<file path="src/rtl/sort_deskew_serializer.sv">
// sort_deskew_serializer
// Sits downstream of the 4-input pipelined sorter. It owns the sorter's shared
// enable, tracks which sorter pipeline slots carry real groups, re-aligns the
// staggered sorter outputs into one 4-word group, buffers up to two groups and
// streams each group out one word per valid/ready transfer.
module sort_deskew_serializer #(
  parameter int width = 8
) (
  input  logic             clk,
  input  logic             rst,
  input  logic             grp_valid,
  output logic             grp_ready,
  output logic             sort_en,
  input  logic [width-1:0] srt1,
  input  logic [width-1:0] srt2,
  input  logic [width-1:0] srt3,
  input  logic [width-1:0] srt4,
  output logic [width-1:0] out_data,
  output logic             out_valid,
  input  logic             out_ready,
  output logic             out_last
);

  // One buffered group; element [k] is the word emitted at index k.
  typedef logic [3:0][width-1:0] group_t;

  // Sorter pipeline occupancy: tag[k] set means slot k holds a real group.
  logic [2:0]       tag;

  // Delay lines that line srt4 and srt3 up with srt1/srt2.
  logic [width-1:0] d4a;
  logic [width-1:0] d4b;
  logic [width-1:0] d3a;

  // Two-entry group buffer and its bookkeeping.
  group_t           grp_buf [2];
  logic             wr_ptr;
  logic             rd_ptr;
  logic [1:0]       count;
  logic [1:0]       idx;

  logic             full;
  logic             capture;
  logic             xfer;
  logic             pop;
  group_t           aligned;

  // Full comes from registered occupancy only, so a pop on the same edge never
  // frees a slot early and the enable stays free of any out_ready path.
  assign full      = (count == 2'd2);
  assign sort_en   = !(tag[2] && full);
  assign grp_ready = sort_en;

  // A tagged group reaching the end of the pipeline is written whenever the
  // sorter advances; the enable already guarantees a free slot.
  assign capture   = sort_en && tag[2];

  assign out_valid = (count != 2'd0);
  assign out_last  = out_valid && (idx == 2'd3);
  assign xfer      = out_valid && out_ready;
  assign pop       = xfer && (idx == 2'd3);

  // Word order in the entry: srt1, srt2, delayed srt3, doubly delayed srt4.
  assign aligned   = {d4b, d3a, srt2, srt1};

  // Advance the occupancy tags and the skew delay lines with the sorter.
  // NOTE: sequential state uses non-blocking assignments so every register
  // samples pre-edge values; blocking here would collapse d4a/d4b into one stage.
  always_ff @(posedge clk or negedge rst) begin
    if (!rst) begin
      tag <= '0;
      d4a <= '0;
      d4b <= '0;
      d3a <= '0;
    end else if (sort_en) begin
      tag <= {tag[1:0], grp_valid};
      d4a <= srt4;
      d4b <= d4a;
      d3a <= srt3;
    end
  end

  // Write the aligned group into the buffer slot at the write pointer.
  // NOTE: the buffer storage is reset on purpose so out_data reads as zero after
  // reset and no stale word from before the reset can ever be presented.
  always_ff @(posedge clk or negedge rst) begin
    if (!rst) begin
      grp_buf[0] <= '0;
      grp_buf[1] <= '0;
      wr_ptr     <= 1'b0;
    end else if (capture) begin
      grp_buf[wr_ptr] <= aligned;
      wr_ptr          <= ~wr_ptr;
    end
  end

  // Occupancy count: a capture and a pop on the same edge cancel out.
  always_ff @(posedge clk or negedge rst) begin
    if (!rst) begin
      count <= 2'd0;
    end else begin
      case ({capture, pop})
        2'b10:   count <= count + 2'd1;
        2'b01:   count <= count - 2'd1;
        default: count <= count;
      endcase
    end
  end

  // Serializer position: each transfer steps the word index, the fourth one
  // wraps it back to zero and retires the head entry.
  always_ff @(posedge clk or negedge rst) begin
    if (!rst) begin
      idx    <= 2'd0;
      rd_ptr <= 1'b0;
    end else if (xfer) begin
      idx <= idx + 2'd1;
      if (pop) begin
        rd_ptr <= ~rd_ptr;
      end
    end
  end

  // Select the current word of the head entry; zero while nothing is offered.
  // NOTE: the default assignment first keeps this block free of inferred latches.
  always_comb begin
    out_data = '0;
    if (out_valid) begin
      out_data = grp_buf[rd_ptr][idx];
    end
  end

  // Occupancy never exceeds the two buffer entries.
  a_count_range : assert property (@(posedge clk) disable iff (!rst)
    count <= 2'd2);

  // An offered word is held until downstream takes it.
  a_hold_stable : assert property (@(posedge clk) disable iff (!rst)
    (out_valid && !out_ready) |=> (out_valid && $stable(out_data) && $stable(out_last)));

endmodule

</file>
<file path="config.mk">
export PLATFORM = asap7
export DESIGN_NAME = sort_deskew_serializer
export DESIGN_NICKNAME = d
export VERILOG_FILES = /design/src/rtl/sort_deskew_serializer.sv
export SDC_FILE = /design/constraint.sdc
export NUM_CORES = 1
export LEC_CHECK = 0
export BUFFER_PORTS_ARGS = -buffer_cell BUFx2_ASAP7_75t_R
export CAP_MARGIN = 20
export CORE_ASPECT_RATIO = 0.5
export CORE_MARGIN = 2
export CORE_UTILIZATION = 25
export CORNER = WC
export DETAILED_ROUTE_END_ITERATION = 8
export GPL_TIMING_DRIVEN = 0
export SLEW_MARGIN = 40
export SYNTH_ARGS = -nofsm -noshare
export SYNTH_HDL_FRONTEND = slang
export SYNTH_SLANG_ARGS = --single-unit
</file>
<file path="constraint.sdc">
# times in ps, capacitances in fF
create_clock -name clk -period 310 [get_ports clk]
set_clock_uncertainty 10 [all_clocks]
set_input_delay 31 -clock clk [delete_from_list [all_inputs] [get_ports clk]]
set_output_delay 31 -clock clk [all_outputs]
set_load 2 [all_outputs]
</file>
==> results.md, run 1 <==
* Psw at 781 uW
* Largest area contributor in the netlist: DFFASRHQNx1
* Vias in the first global route at 5019
* Routed Antenna Nets at 0
* Area share of the largest cell type after synthesis at 0.514
* Via count at 5281
* Worst path slowest cell: DFFASRHQNx1
* Seq/Total Area, Yosys at 0.514
* Endpoints failing setup at 109
* Fmax at 2.11 GHz
* Final min period at 473 ps
* Rel. slew slack at 0.692
* GRT Overall Usage at 0.0500
* Core area at 277 um2
* Final non-filler cell total at 821
* Antenna diode count at 0
* Worst skew pair latency at 79 ps
* Cells after synthesis at 458
* Share of cells above drive strength 1 at 0.460
* Pint at 1.37 mW
* Ranking of synthesized cells by area: DFFASRHQNx1, AND2x2, AO21x1, AOI21x1, NOR2x1
* Clock power share at 0.097
* Syn Area/Cell at 0.156 um2
* RSZ-0062 raised after global routing: yes
* First-pass GRT wire length at 2800 um
* Die Wd at 27.9 um
* Total CTS buffers at 9
* Area delta synth->final at 45.1%
* H-tree levels at 3
* Switch share at 0.362
* Total wire length at 1810 um
* Leak Pwr at 1230 nW
* Cell Area, Synth at 71.5 um2
* Final worst slack at -163 ps
* Initial DRC Count at 118
* Routed wire per std cell at 2.20 um
* Remaining DRCs at 0
* Worst vdd rail ir drop at 7.11 mV
* DR pass1 iterations at 3
* Yosys warns at 1
* Clk buf depth at 2
* NumNets Final at 767
* Clock Pin Slew Worst Setup and Hold Paths at 28 ps
* CP Class: reg2out
* Post-synth ARST share at 1.00
* CP endpoint kind: primary output
* Die ar. at 446 um2
* Most instantiated cells after synthesis: DFFASRHQNx1, AND2x2, AO21x1
* Max-slew violation count at 0
* Status: finished, violations left
* Wl on M2 at 661 um
* Final Cycle Share at 1.53
* Global route overflow at 0
* Slowest stage delay, CP at 102 ps
* Hold WC Path Type: in2reg
* Starting density of the core at 0.258
* Prevailing post-synth register cell: DFFASRHQNx1
* Flop pwr share at 0.294
* Io pins at 48
* Final Hold Fails at 0
* Failing checks: negative setup slack
* #FFs+latches synth at 97
* Clk root buf: BUFx8
* CTS Sinks at 97
* Most common cell in the netlist: DFFASRHQNx1
* CTS tree: built
* Post-DP HPWL at 1200 um
* Crit path max fanout at 5
* Die Y at 16.0 um
* Placed cell count at 689
* GPL Wtd Cong at 0.569
* # rows at 43
* Worst EP required at 269 ps
* Worst EP arrival at 432 ps
* Max-cap viol count at 0
* Wire length on M4 at 118 um
* Crit path cell chain: BUFx6f, BUFx12f, BUFx12f, AO21x1, AO32x1, OA21x2, BUFx6f
* Yosys cell types at 25
* IO buf count at 47
* Worst-margin pin slew at 98.6 ps
* M3 WL post-DR at 950 um
* Combinational power share at 0.609
* Startpoint Class: register
* Pwr dens at 20800 nW/um2
* Via density at 6.43
* Final core area utilization at 0.375
* Largest net degree at the start of global routing at 47
==> layout by cell type, fill, tap and decap left out, drive strengths merged <==
cell	netlist	final
BUF	29	206
DFFASRHQN	97	97
TIEHI	1	97
AO21	58	58
AND2	54	54
NAND2	46	46
NOR2	43	44
INV	33	36
AOI21	33	33
OA21	19	19
OAI21	17	17
AO32	14	14
OA211	5	5
AND3	4	4
XNOR2	3	3
XOR2	1	1
OR4	1	1
==> stage by stage <==
stage	TNS [ps]	hold slack [ps]	cell area, um2	setup WS, ps	power, mW
floorplan	-2331	-7.25	78.0	-41.6	1.40
global placement	-8338	52.7	84.0	-82.0	1.56
detailed placement	-5604	25.1	84.8	-83.1	1.57
CTS	-9080	0.129	101	-162	2.09
global route	-9682	0.0543	104	-172	2.23
finish	-8683	0.0700	104	-163	2.16
==> cells by family (layout without fill, tap and decap cells) <==
family | after synthesis | count (layout) | share of synthesized area
other cells | 1 | 97 | 0.000611
buf+inv | 62 | 242 | 0.0719
compound gates | 146 | 146 | 0.212
flops | 97 | 97 | 0.514
xor+xnor | 4 | 4 | 0.00897
simple gates | 148 | 149 | 0.193
==> layer usage <==
layer / up-vias / global-route usage / part of all wire
M4: 61 / 0.0108 / 0.065
M6: 0 / 0 / 0
M1: 1948 / - / -
M7: - / 0 / 0
M2: 3025 / 0.107 / 0.37
M3: 247 / 0.107 / 0.53
M5: 0 / 0.0167 / 0.043
==> path summary, 6_finish.rpt <==
| check | start | to | slack [ps] | cells after the start |
|---|---|---|---|---|
| max reg2reg | idx[0]$_DFFE_PN0P_ | count[1]$_DFFE_PN0P_ | -110 | 9 |
| min reg2reg | grp_buf[24]$_DFFE_PN0P_ | grp_buf[24]$_DFFE_PN0P_ | 75 | 1 |
| max | idx[0]$_DFFE_PN0P_ | out_data[1] | -163 | 7 |
| min in group asynchronous | rst | grp_buf[11]$_DFFE_PN0P_ | 12 | 4 |
| min | srt2[0] | grp_buf[8]$_DFFE_PN0P_ | 0.07 | 3 |
| max in group asynchronous | rst | grp_buf[37]$_DFFE_PN0P_ | 234 | 4 |
==> sequential cells by signal, indices dropped and copies added, names as in the netlist <==
signal and count:
tag 3, d4b 8, idx 2, d3a 8
count 2, rd_ptr 1, d4a 8, grp_buf 64
wr_ptr 1
==> cell type report <==
type | instances | area (um2)
plain buffers | 27 | 4.68
clock buffers | 12 | 2.13
clock inverters | 3 | 0.277
fillers | 1221 | 173
inverters | 33 | 1.68
multi-input cells | 299 | 33.2
flip-flops and latches | 97 | 36.8
well taps | 86 | 2.51
tie cells | 97 | 4.24
repair buffers | 167 | 18.3
==> power groups by stage <==
| stage | registers (mW) | logic, mW | clock network (mW) |
|---|---|---|---|
| 2_1_floorplan | 0.617 | 0.781 | 0 |
| 3_3_place_gp | 0.635 | 0.925 | 0 |
| 3_5_place_dp | 0.636 | 0.934 | 0 |
| 4_1_cts | 0.629 | 1.25 | 0.211 |
| 5_1_grt | 0.643 | 1.36 | 0.220 |
| 6_report | 0.633 | 1.31 | 0.210 |
==> timing repair <==
item | in CTS | in global routing
hold buffers | 56 | 4
endpoints found under the hold margin | 138 | 5
gates cloned | 14 | 1
setup buffers | 37 | 11
gates resized for setup | 130 | 55
setup endpoints to repair | 107 | 109
pin swaps | 28 | 16
==> critical path, delay by kind of cell (launching register included) <==
kind,cells,cell delay [ps]
buf+inv,4,124
flops,1,102
compound gates,3,124
No activity file was read; power rests on OpenSTA's default activity.
==> run 2, diff against run 1 <==
--- a/config.mk
+++ b/config.mk
@@ -13,6 +13,7 @@
 export CORNER = WC
 export DETAILED_ROUTE_END_ITERATION = 8
 export GPL_TIMING_DRIVEN = 0
+export REMOVE_ABC_BUFFERS = 1
 export SLEW_MARGIN = 40
 export SYNTH_ARGS = -nofsm -noshare
 export SYNTH_HDL_FRONTEND = slang
==> results.md, run 2 (synthesis results as in run 1) <==
* Status: finished, violations left
* Failing checks: negative setup slack
* Antenna diode count at 0
* Hold WC Path Type: in2reg
* CP endpoint kind: primary output
* Final worst slack at -179 ps
* Commonest non-fill, non-tap cell in the layout: BUFx2
* Crit path max fanout at 5
* Pwr dens at 21000 nW/um2
* Max-slew violation count at 0
* Switch share at 0.370
* Largest register FFs at 64
* Path depth of the worst reg2reg path at 7
* Routed Antenna Nets at 0
* Rel. slew slack at 0.515
* Worst skew pair latency at 79 ps
* Post-DP HPWL at 1010 um
* Io pins at 48
* CTS Sinks at 97
* Leak Pwr at 1310 nW
* Starting density of the core at 0.258
* Share of cells above drive strength 1 at 0.492
* Clock power share at 0.097
* Via count at 5384
* Total CTS buffers at 9
* Hold endpoint: grp_buf[43]$_DFFE_PN0P_
* First-pass GRT wire length at 2690 um
* CP Class: reg2out
* Worst reg2reg path endpoint: tag[1]$_DFFE_PN0N_
* Biggest register: grp_buf
* Worst EP required at 269 ps
* Reg2Reg Launch Point: count[0]$_DFFE_PN0P_
* Largest net degree at the start of global routing at 37
* Fmax at 2.05 GHz
* H-tree levels at 3
* Core area at 277 um2
* Remaining DRCs at 0
* Worst hold start: srt2[3]
* GPL Wtd Cong at 0.533
* Pint at 1.42 mW
* TNS Setup at -8638 ps
* NumNets Final at 775
* Area of the multi-input gates at 34.9 um2
* RSZ-0062 raised after global routing: yes
* Flop pwr share at 0.284
* Final min period at 489 ps
* Register area at 36.8 um2
* Final Hold Fails at 0
* Global route overflow at 0
* Max-cap viol count at 0
* Final Cycle Share at 1.58
* Tot Pwr at 2.25 mW
* FILL cells at 1145
* Most frequent cells in the layout: BUFx2, DFFASRHQNx1, TIEHIx1
* Initial DRC Count at 73
* Pre-CTS setup slack at -153 ps
* Vias in the first global route at 5030
* Psw at 833 uW
* Area delta synth->final at 50.1%
* IO buf count at 47
* Routed wire per std cell at 2.12 um
* Total wire length at 1760 um
* R2R Setup Slk at -87 ps
* Area post-placement at 81.4 um2
* Cell area after layout at 107 um2
* Clk buf depth at 2
* CTS tree: built
* DR pass1 iterations at 4
* Endpoints failing setup at 109
* Clk root buf: BUFx8
* Worst EP arrival at 448 ps
* Hold Path Stages at 3
* Clock Pin Slew Worst Setup and Hold Paths at 28 ps
* Die Wd at 27.9 um
* # rows at 43
* Die Y at 16.0 um
* Worst-margin pin slew at 155 ps
* Combinational power share at 0.619
* Die ar. at 446 um2
* Worst vdd rail ir drop at 6.86 mV
* Via density at 6.49
* Startpoint Class: register
* GRT Overall Usage at 0.0471
run 2: layout make-up:
cell class / instances / area share
multi-input cells: 299 / 0.325
clock buffers: 12 / 0.0201
tie cells: 97 / 0.0395
inverters: 33 / 0.0159
clock inverters: 4 / 0.00367
repair buffers: 196 / 0.218
flip-flops and latches: 97 / 0.343
well taps: 86 / 0.0234
repair inverters: 6 / 0.0120
run 2: power groups by stage:
stage	Clock [mW]	Sequential, mW	Combinational [mW]
after floorplan	0	0.648	0.610
after global placement	0	0.669	0.734
after detailed placement	0	0.635	0.831
after CTS	0.221	0.634	1.30
after global routing	0.229	0.648	1.44
final	0.219	0.639	1.40
run 2: timing repair:
action / CTS / global route
setup buffers: 48 / 10
hold buffers: 61 / 2
gates resized for setup: 225 / 41
endpoints found under the hold margin: 75 / 2
gates cloned: 12 / 1
setup endpoints to repair: 108 / 109
pin swaps: 21 / 31
run 2: worst max path at each step:
stage / start / to / slack (ps) / cells past startpoint
floorplan: idx[0]$_DFFE_PN0P_ / count[1]$_DFFE_PN0P_ / -254 / 4
global placement: idx[0]$_DFFE_PN0P_ / count[1]$_DFFE_PN0P_ / -372 / 4
detailed placement: idx[0]$_DFFE_PN0P_ / out_data[0] / -153 / 9
CTS: idx[0]$_DFFE_PN0P_ / out_data[0] / -181 / 9
global route: idx[0]$_DFFE_PN0P_ / out_data[0] / -195 / 9
finish: idx[0]$_DFFE_PN0P_ / out_data[2] / -179 / 9
run 2: worst max-delay path, stage by stage (launching register included):
cell and delay (ps):
DFFASRHQNx1 89, BUFx3 38, BUFx6f 29, BUFx12f 26, BUFx12f 24, NOR2x1 12, AO21x1 38, AO32x1 44
OA21x2 39, BUFx6f 27
run 2: per-stage QoR:
step                       util  hold WS (ps)  instances
final                     0.387          5.31        830
after detailed placement  0.294          35.2        683
after global placement    0.282          57.2        658
after CTS                 0.376        0.0248        820
after global routing      0.387          1.54        830
after floorplan               -         -7.25        525
run 2: per-layer routing:
metal,GRT usage,wire length [um],up-vias
M1,-,-,1965
M2,0.0925,597,3054
M3,0.104,954,294
M4,0.0113,109,71
M5,0.0193,97,0
M6,0,0,0
M7,0,0,-
==> run 3, diff against run 2 <==
--- a/config.mk
+++ b/config.mk
@@ -9,10 +9,12 @@
 export CAP_MARGIN = 20
 export CORE_ASPECT_RATIO = 0.5
 export CORE_MARGIN = 2
-export CORE_UTILIZATION = 25
+export CORE_UTILIZATION = 54
 export CORNER = WC
+export CTS_CLUSTER_SIZE = 10
 export DETAILED_ROUTE_END_ITERATION = 8
 export GPL_TIMING_DRIVEN = 0
+export PLACE_DENSITY = 0.78
 export REMOVE_ABC_BUFFERS = 1
 export SLEW_MARGIN = 40
 export SYNTH_ARGS = -nofsm -noshare
==> results.md, run 3 (synthesis results as in run 1) <==
* IO buf count at 47
* Clock Pin Slew Worst Setup and Hold Paths at 47 ps
* Status: finished, violations left
* Leak Pwr at 1300 nW
* Die Wd at 20.3 um
* Io pins at 48
* Routed Antenna Nets at 0
* Fmax at 1.93 GHz
* Antenna diode count at 0
* Remaining DRCs at 0
* TNS Setup at -9935 ps
* Wl on M2 at 705 um
* Final Hold Fails at 1
* Vias in the first global route at 5404
* Clk root buf: BUFx4
* Initial DRC Count at 230
* Hold WC Path Type: in2reg
* GPL Wtd Cong at 0.536
* Final worst slack at -208 ps
* GRT Overall Usage at 0.0972
* Most frequent cells in the layout: BUFx2, DFFASRHQNx1, TIEHIx1
* Final Cycle Share at 1.67
* Worst EP arrival at 477 ps
* CP Class: reg2out
* Cell area after layout at 107 um2
* Die Y at 12.1 um
* Placed cell count at 652
* Share of cells above drive strength 1 at 0.506
* Starting density of the core at 0.564
* Largest register FFs at 64
* Worst EP required at 269 ps
* Via count at 6322
* Pre-CTS setup slack at -147 ps
* Total wire length at 2400 um
* Hold_ws at -1.21 ps
* Max-slew violation count at 0
* Biggest register: grp_buf
* Crit path launch: rd_ptr$_DFFE_PN0P_
* Worst vdd rail ir drop at 9.26 mV
* Pwr dens at 21600 nW/um2
* Worst skew pair latency at 99 ps
* Wire length on M4 at 385 um
* Failing checks: negative hold slack, negative setup slack
* Total CTS buffers at 9
* Worst-margin pin slew at 185 ps
* Core area at 127 um2
* Max-cap viol count at 0
* Via density at 7.62
* Endpoints failing setup at 109
* Final min period at 518 ps
* Tot Pwr at 2.32 mW
* CP endpoint kind: primary output
* Global route overflow at 0
* Commonest non-fill, non-tap cell in the layout: BUFx2
* H-tree levels at 3
* Routed wire per std cell at 2.90 um
* M3 WL post-DR at 1220 um
* Area post-placement at 80.4 um2
* Area delta synth->final at 50.0%
* Final non-filler cell total at 830
* Crit path max fanout at 5
* Clk buf depth at 2
* Reg2Reg Launch Point: count[1]$_DFFE_PN0P_
* NumNets Final at 803
* DR pass1 iterations at 4
* CTS tree: built
* First-pass GRT wire length at 3040 um
* Rel. slew slack at 0.422
* Post-DP HPWL at 942 um
* Largest net degree at the start of global routing at 42
* Startpoint Class: register
* Worst hold start: srt3[2]
* # rows at 29
* CTS Sinks at 97
* Die ar. at 246 um2
* RSZ-0062 raised after global routing: yes
[run 3: worst paths after layout]
kind	slack, ps	end	depth (start not counted)
max	-208	out_data[2]	8
min in group asynchronous	21	grp_buf[9]$_DFFE_PN0P_	4
min	-1	d3a[2]$_DFFE_PN0N_	5
max in group asynchronous	75	d4b[5]$_DFFE_PN0N_	6
min reg2reg	75	tag[0]$_DFFE_PN0N_	1
max reg2reg	-121	grp_buf[55]$_DFFE_PN0P_	8
[run 3: critical path, stage by stage (launching register included)]
cell	delay, ps
DFFASRHQNx1	101
BUFx3	37
BUFx6f	31
BUFx12f	28
NOR2x1	16
AO21x1	44
AO32x1	50
OA21x2	40
BUFx6f	27
[run 3: cell type report]
cell class,count,area [um2]
Clock inverter,3,0.262
Timing Repair Buffer,221,25.0
Tie cell,97,4.24
Multi-Input combinational cell,302,34.9
Clock buffer,13,1.55
Tap cell,58,1.69
Fill cell,411,19.5
Timing Repair inverter,6,1.21
Inverter,33,1.72
Sequential cell,97,36.8
[run 3: report_power, final]
| group | internal (mW) | switching, mW |
|---|---|---|
| clock network | 0.0752 | 0.103 |
| logic | 0.812 | 0.679 |
| registers | 0.509 | 0.143 |
| total | 1.40 | 0.926 |
[run 3: repair_timing]
item / in CTS / in global routing
gates cloned: 12 / 3
gates resized for setup: 189 / 96
setup endpoints to repair: 108 / 109
pin swaps: 30 / 13
hold endpoints to repair: 107 / 0
setup buffers: 60 / 20
hold buffers: 73 / 0
[run 3: layer usage]
metal,global-route usage,vias up
M7,0,-
M4,0.0292,103
M2,0.216,3423
M6,0,0
M3,0.200,770
M1,-,2024
M5,0.0276,2
[run 3: per-stage QoR]
step,hold WS (ps),util
6_report,-1.21,0.846
5_1_grt,-0.147,0.846
4_1_cts,0.212,0.806
3_5_place_dp,28.2,0.634
3_3_place_gp,56.9,0.610
2_1_floorplan,-7.25,-
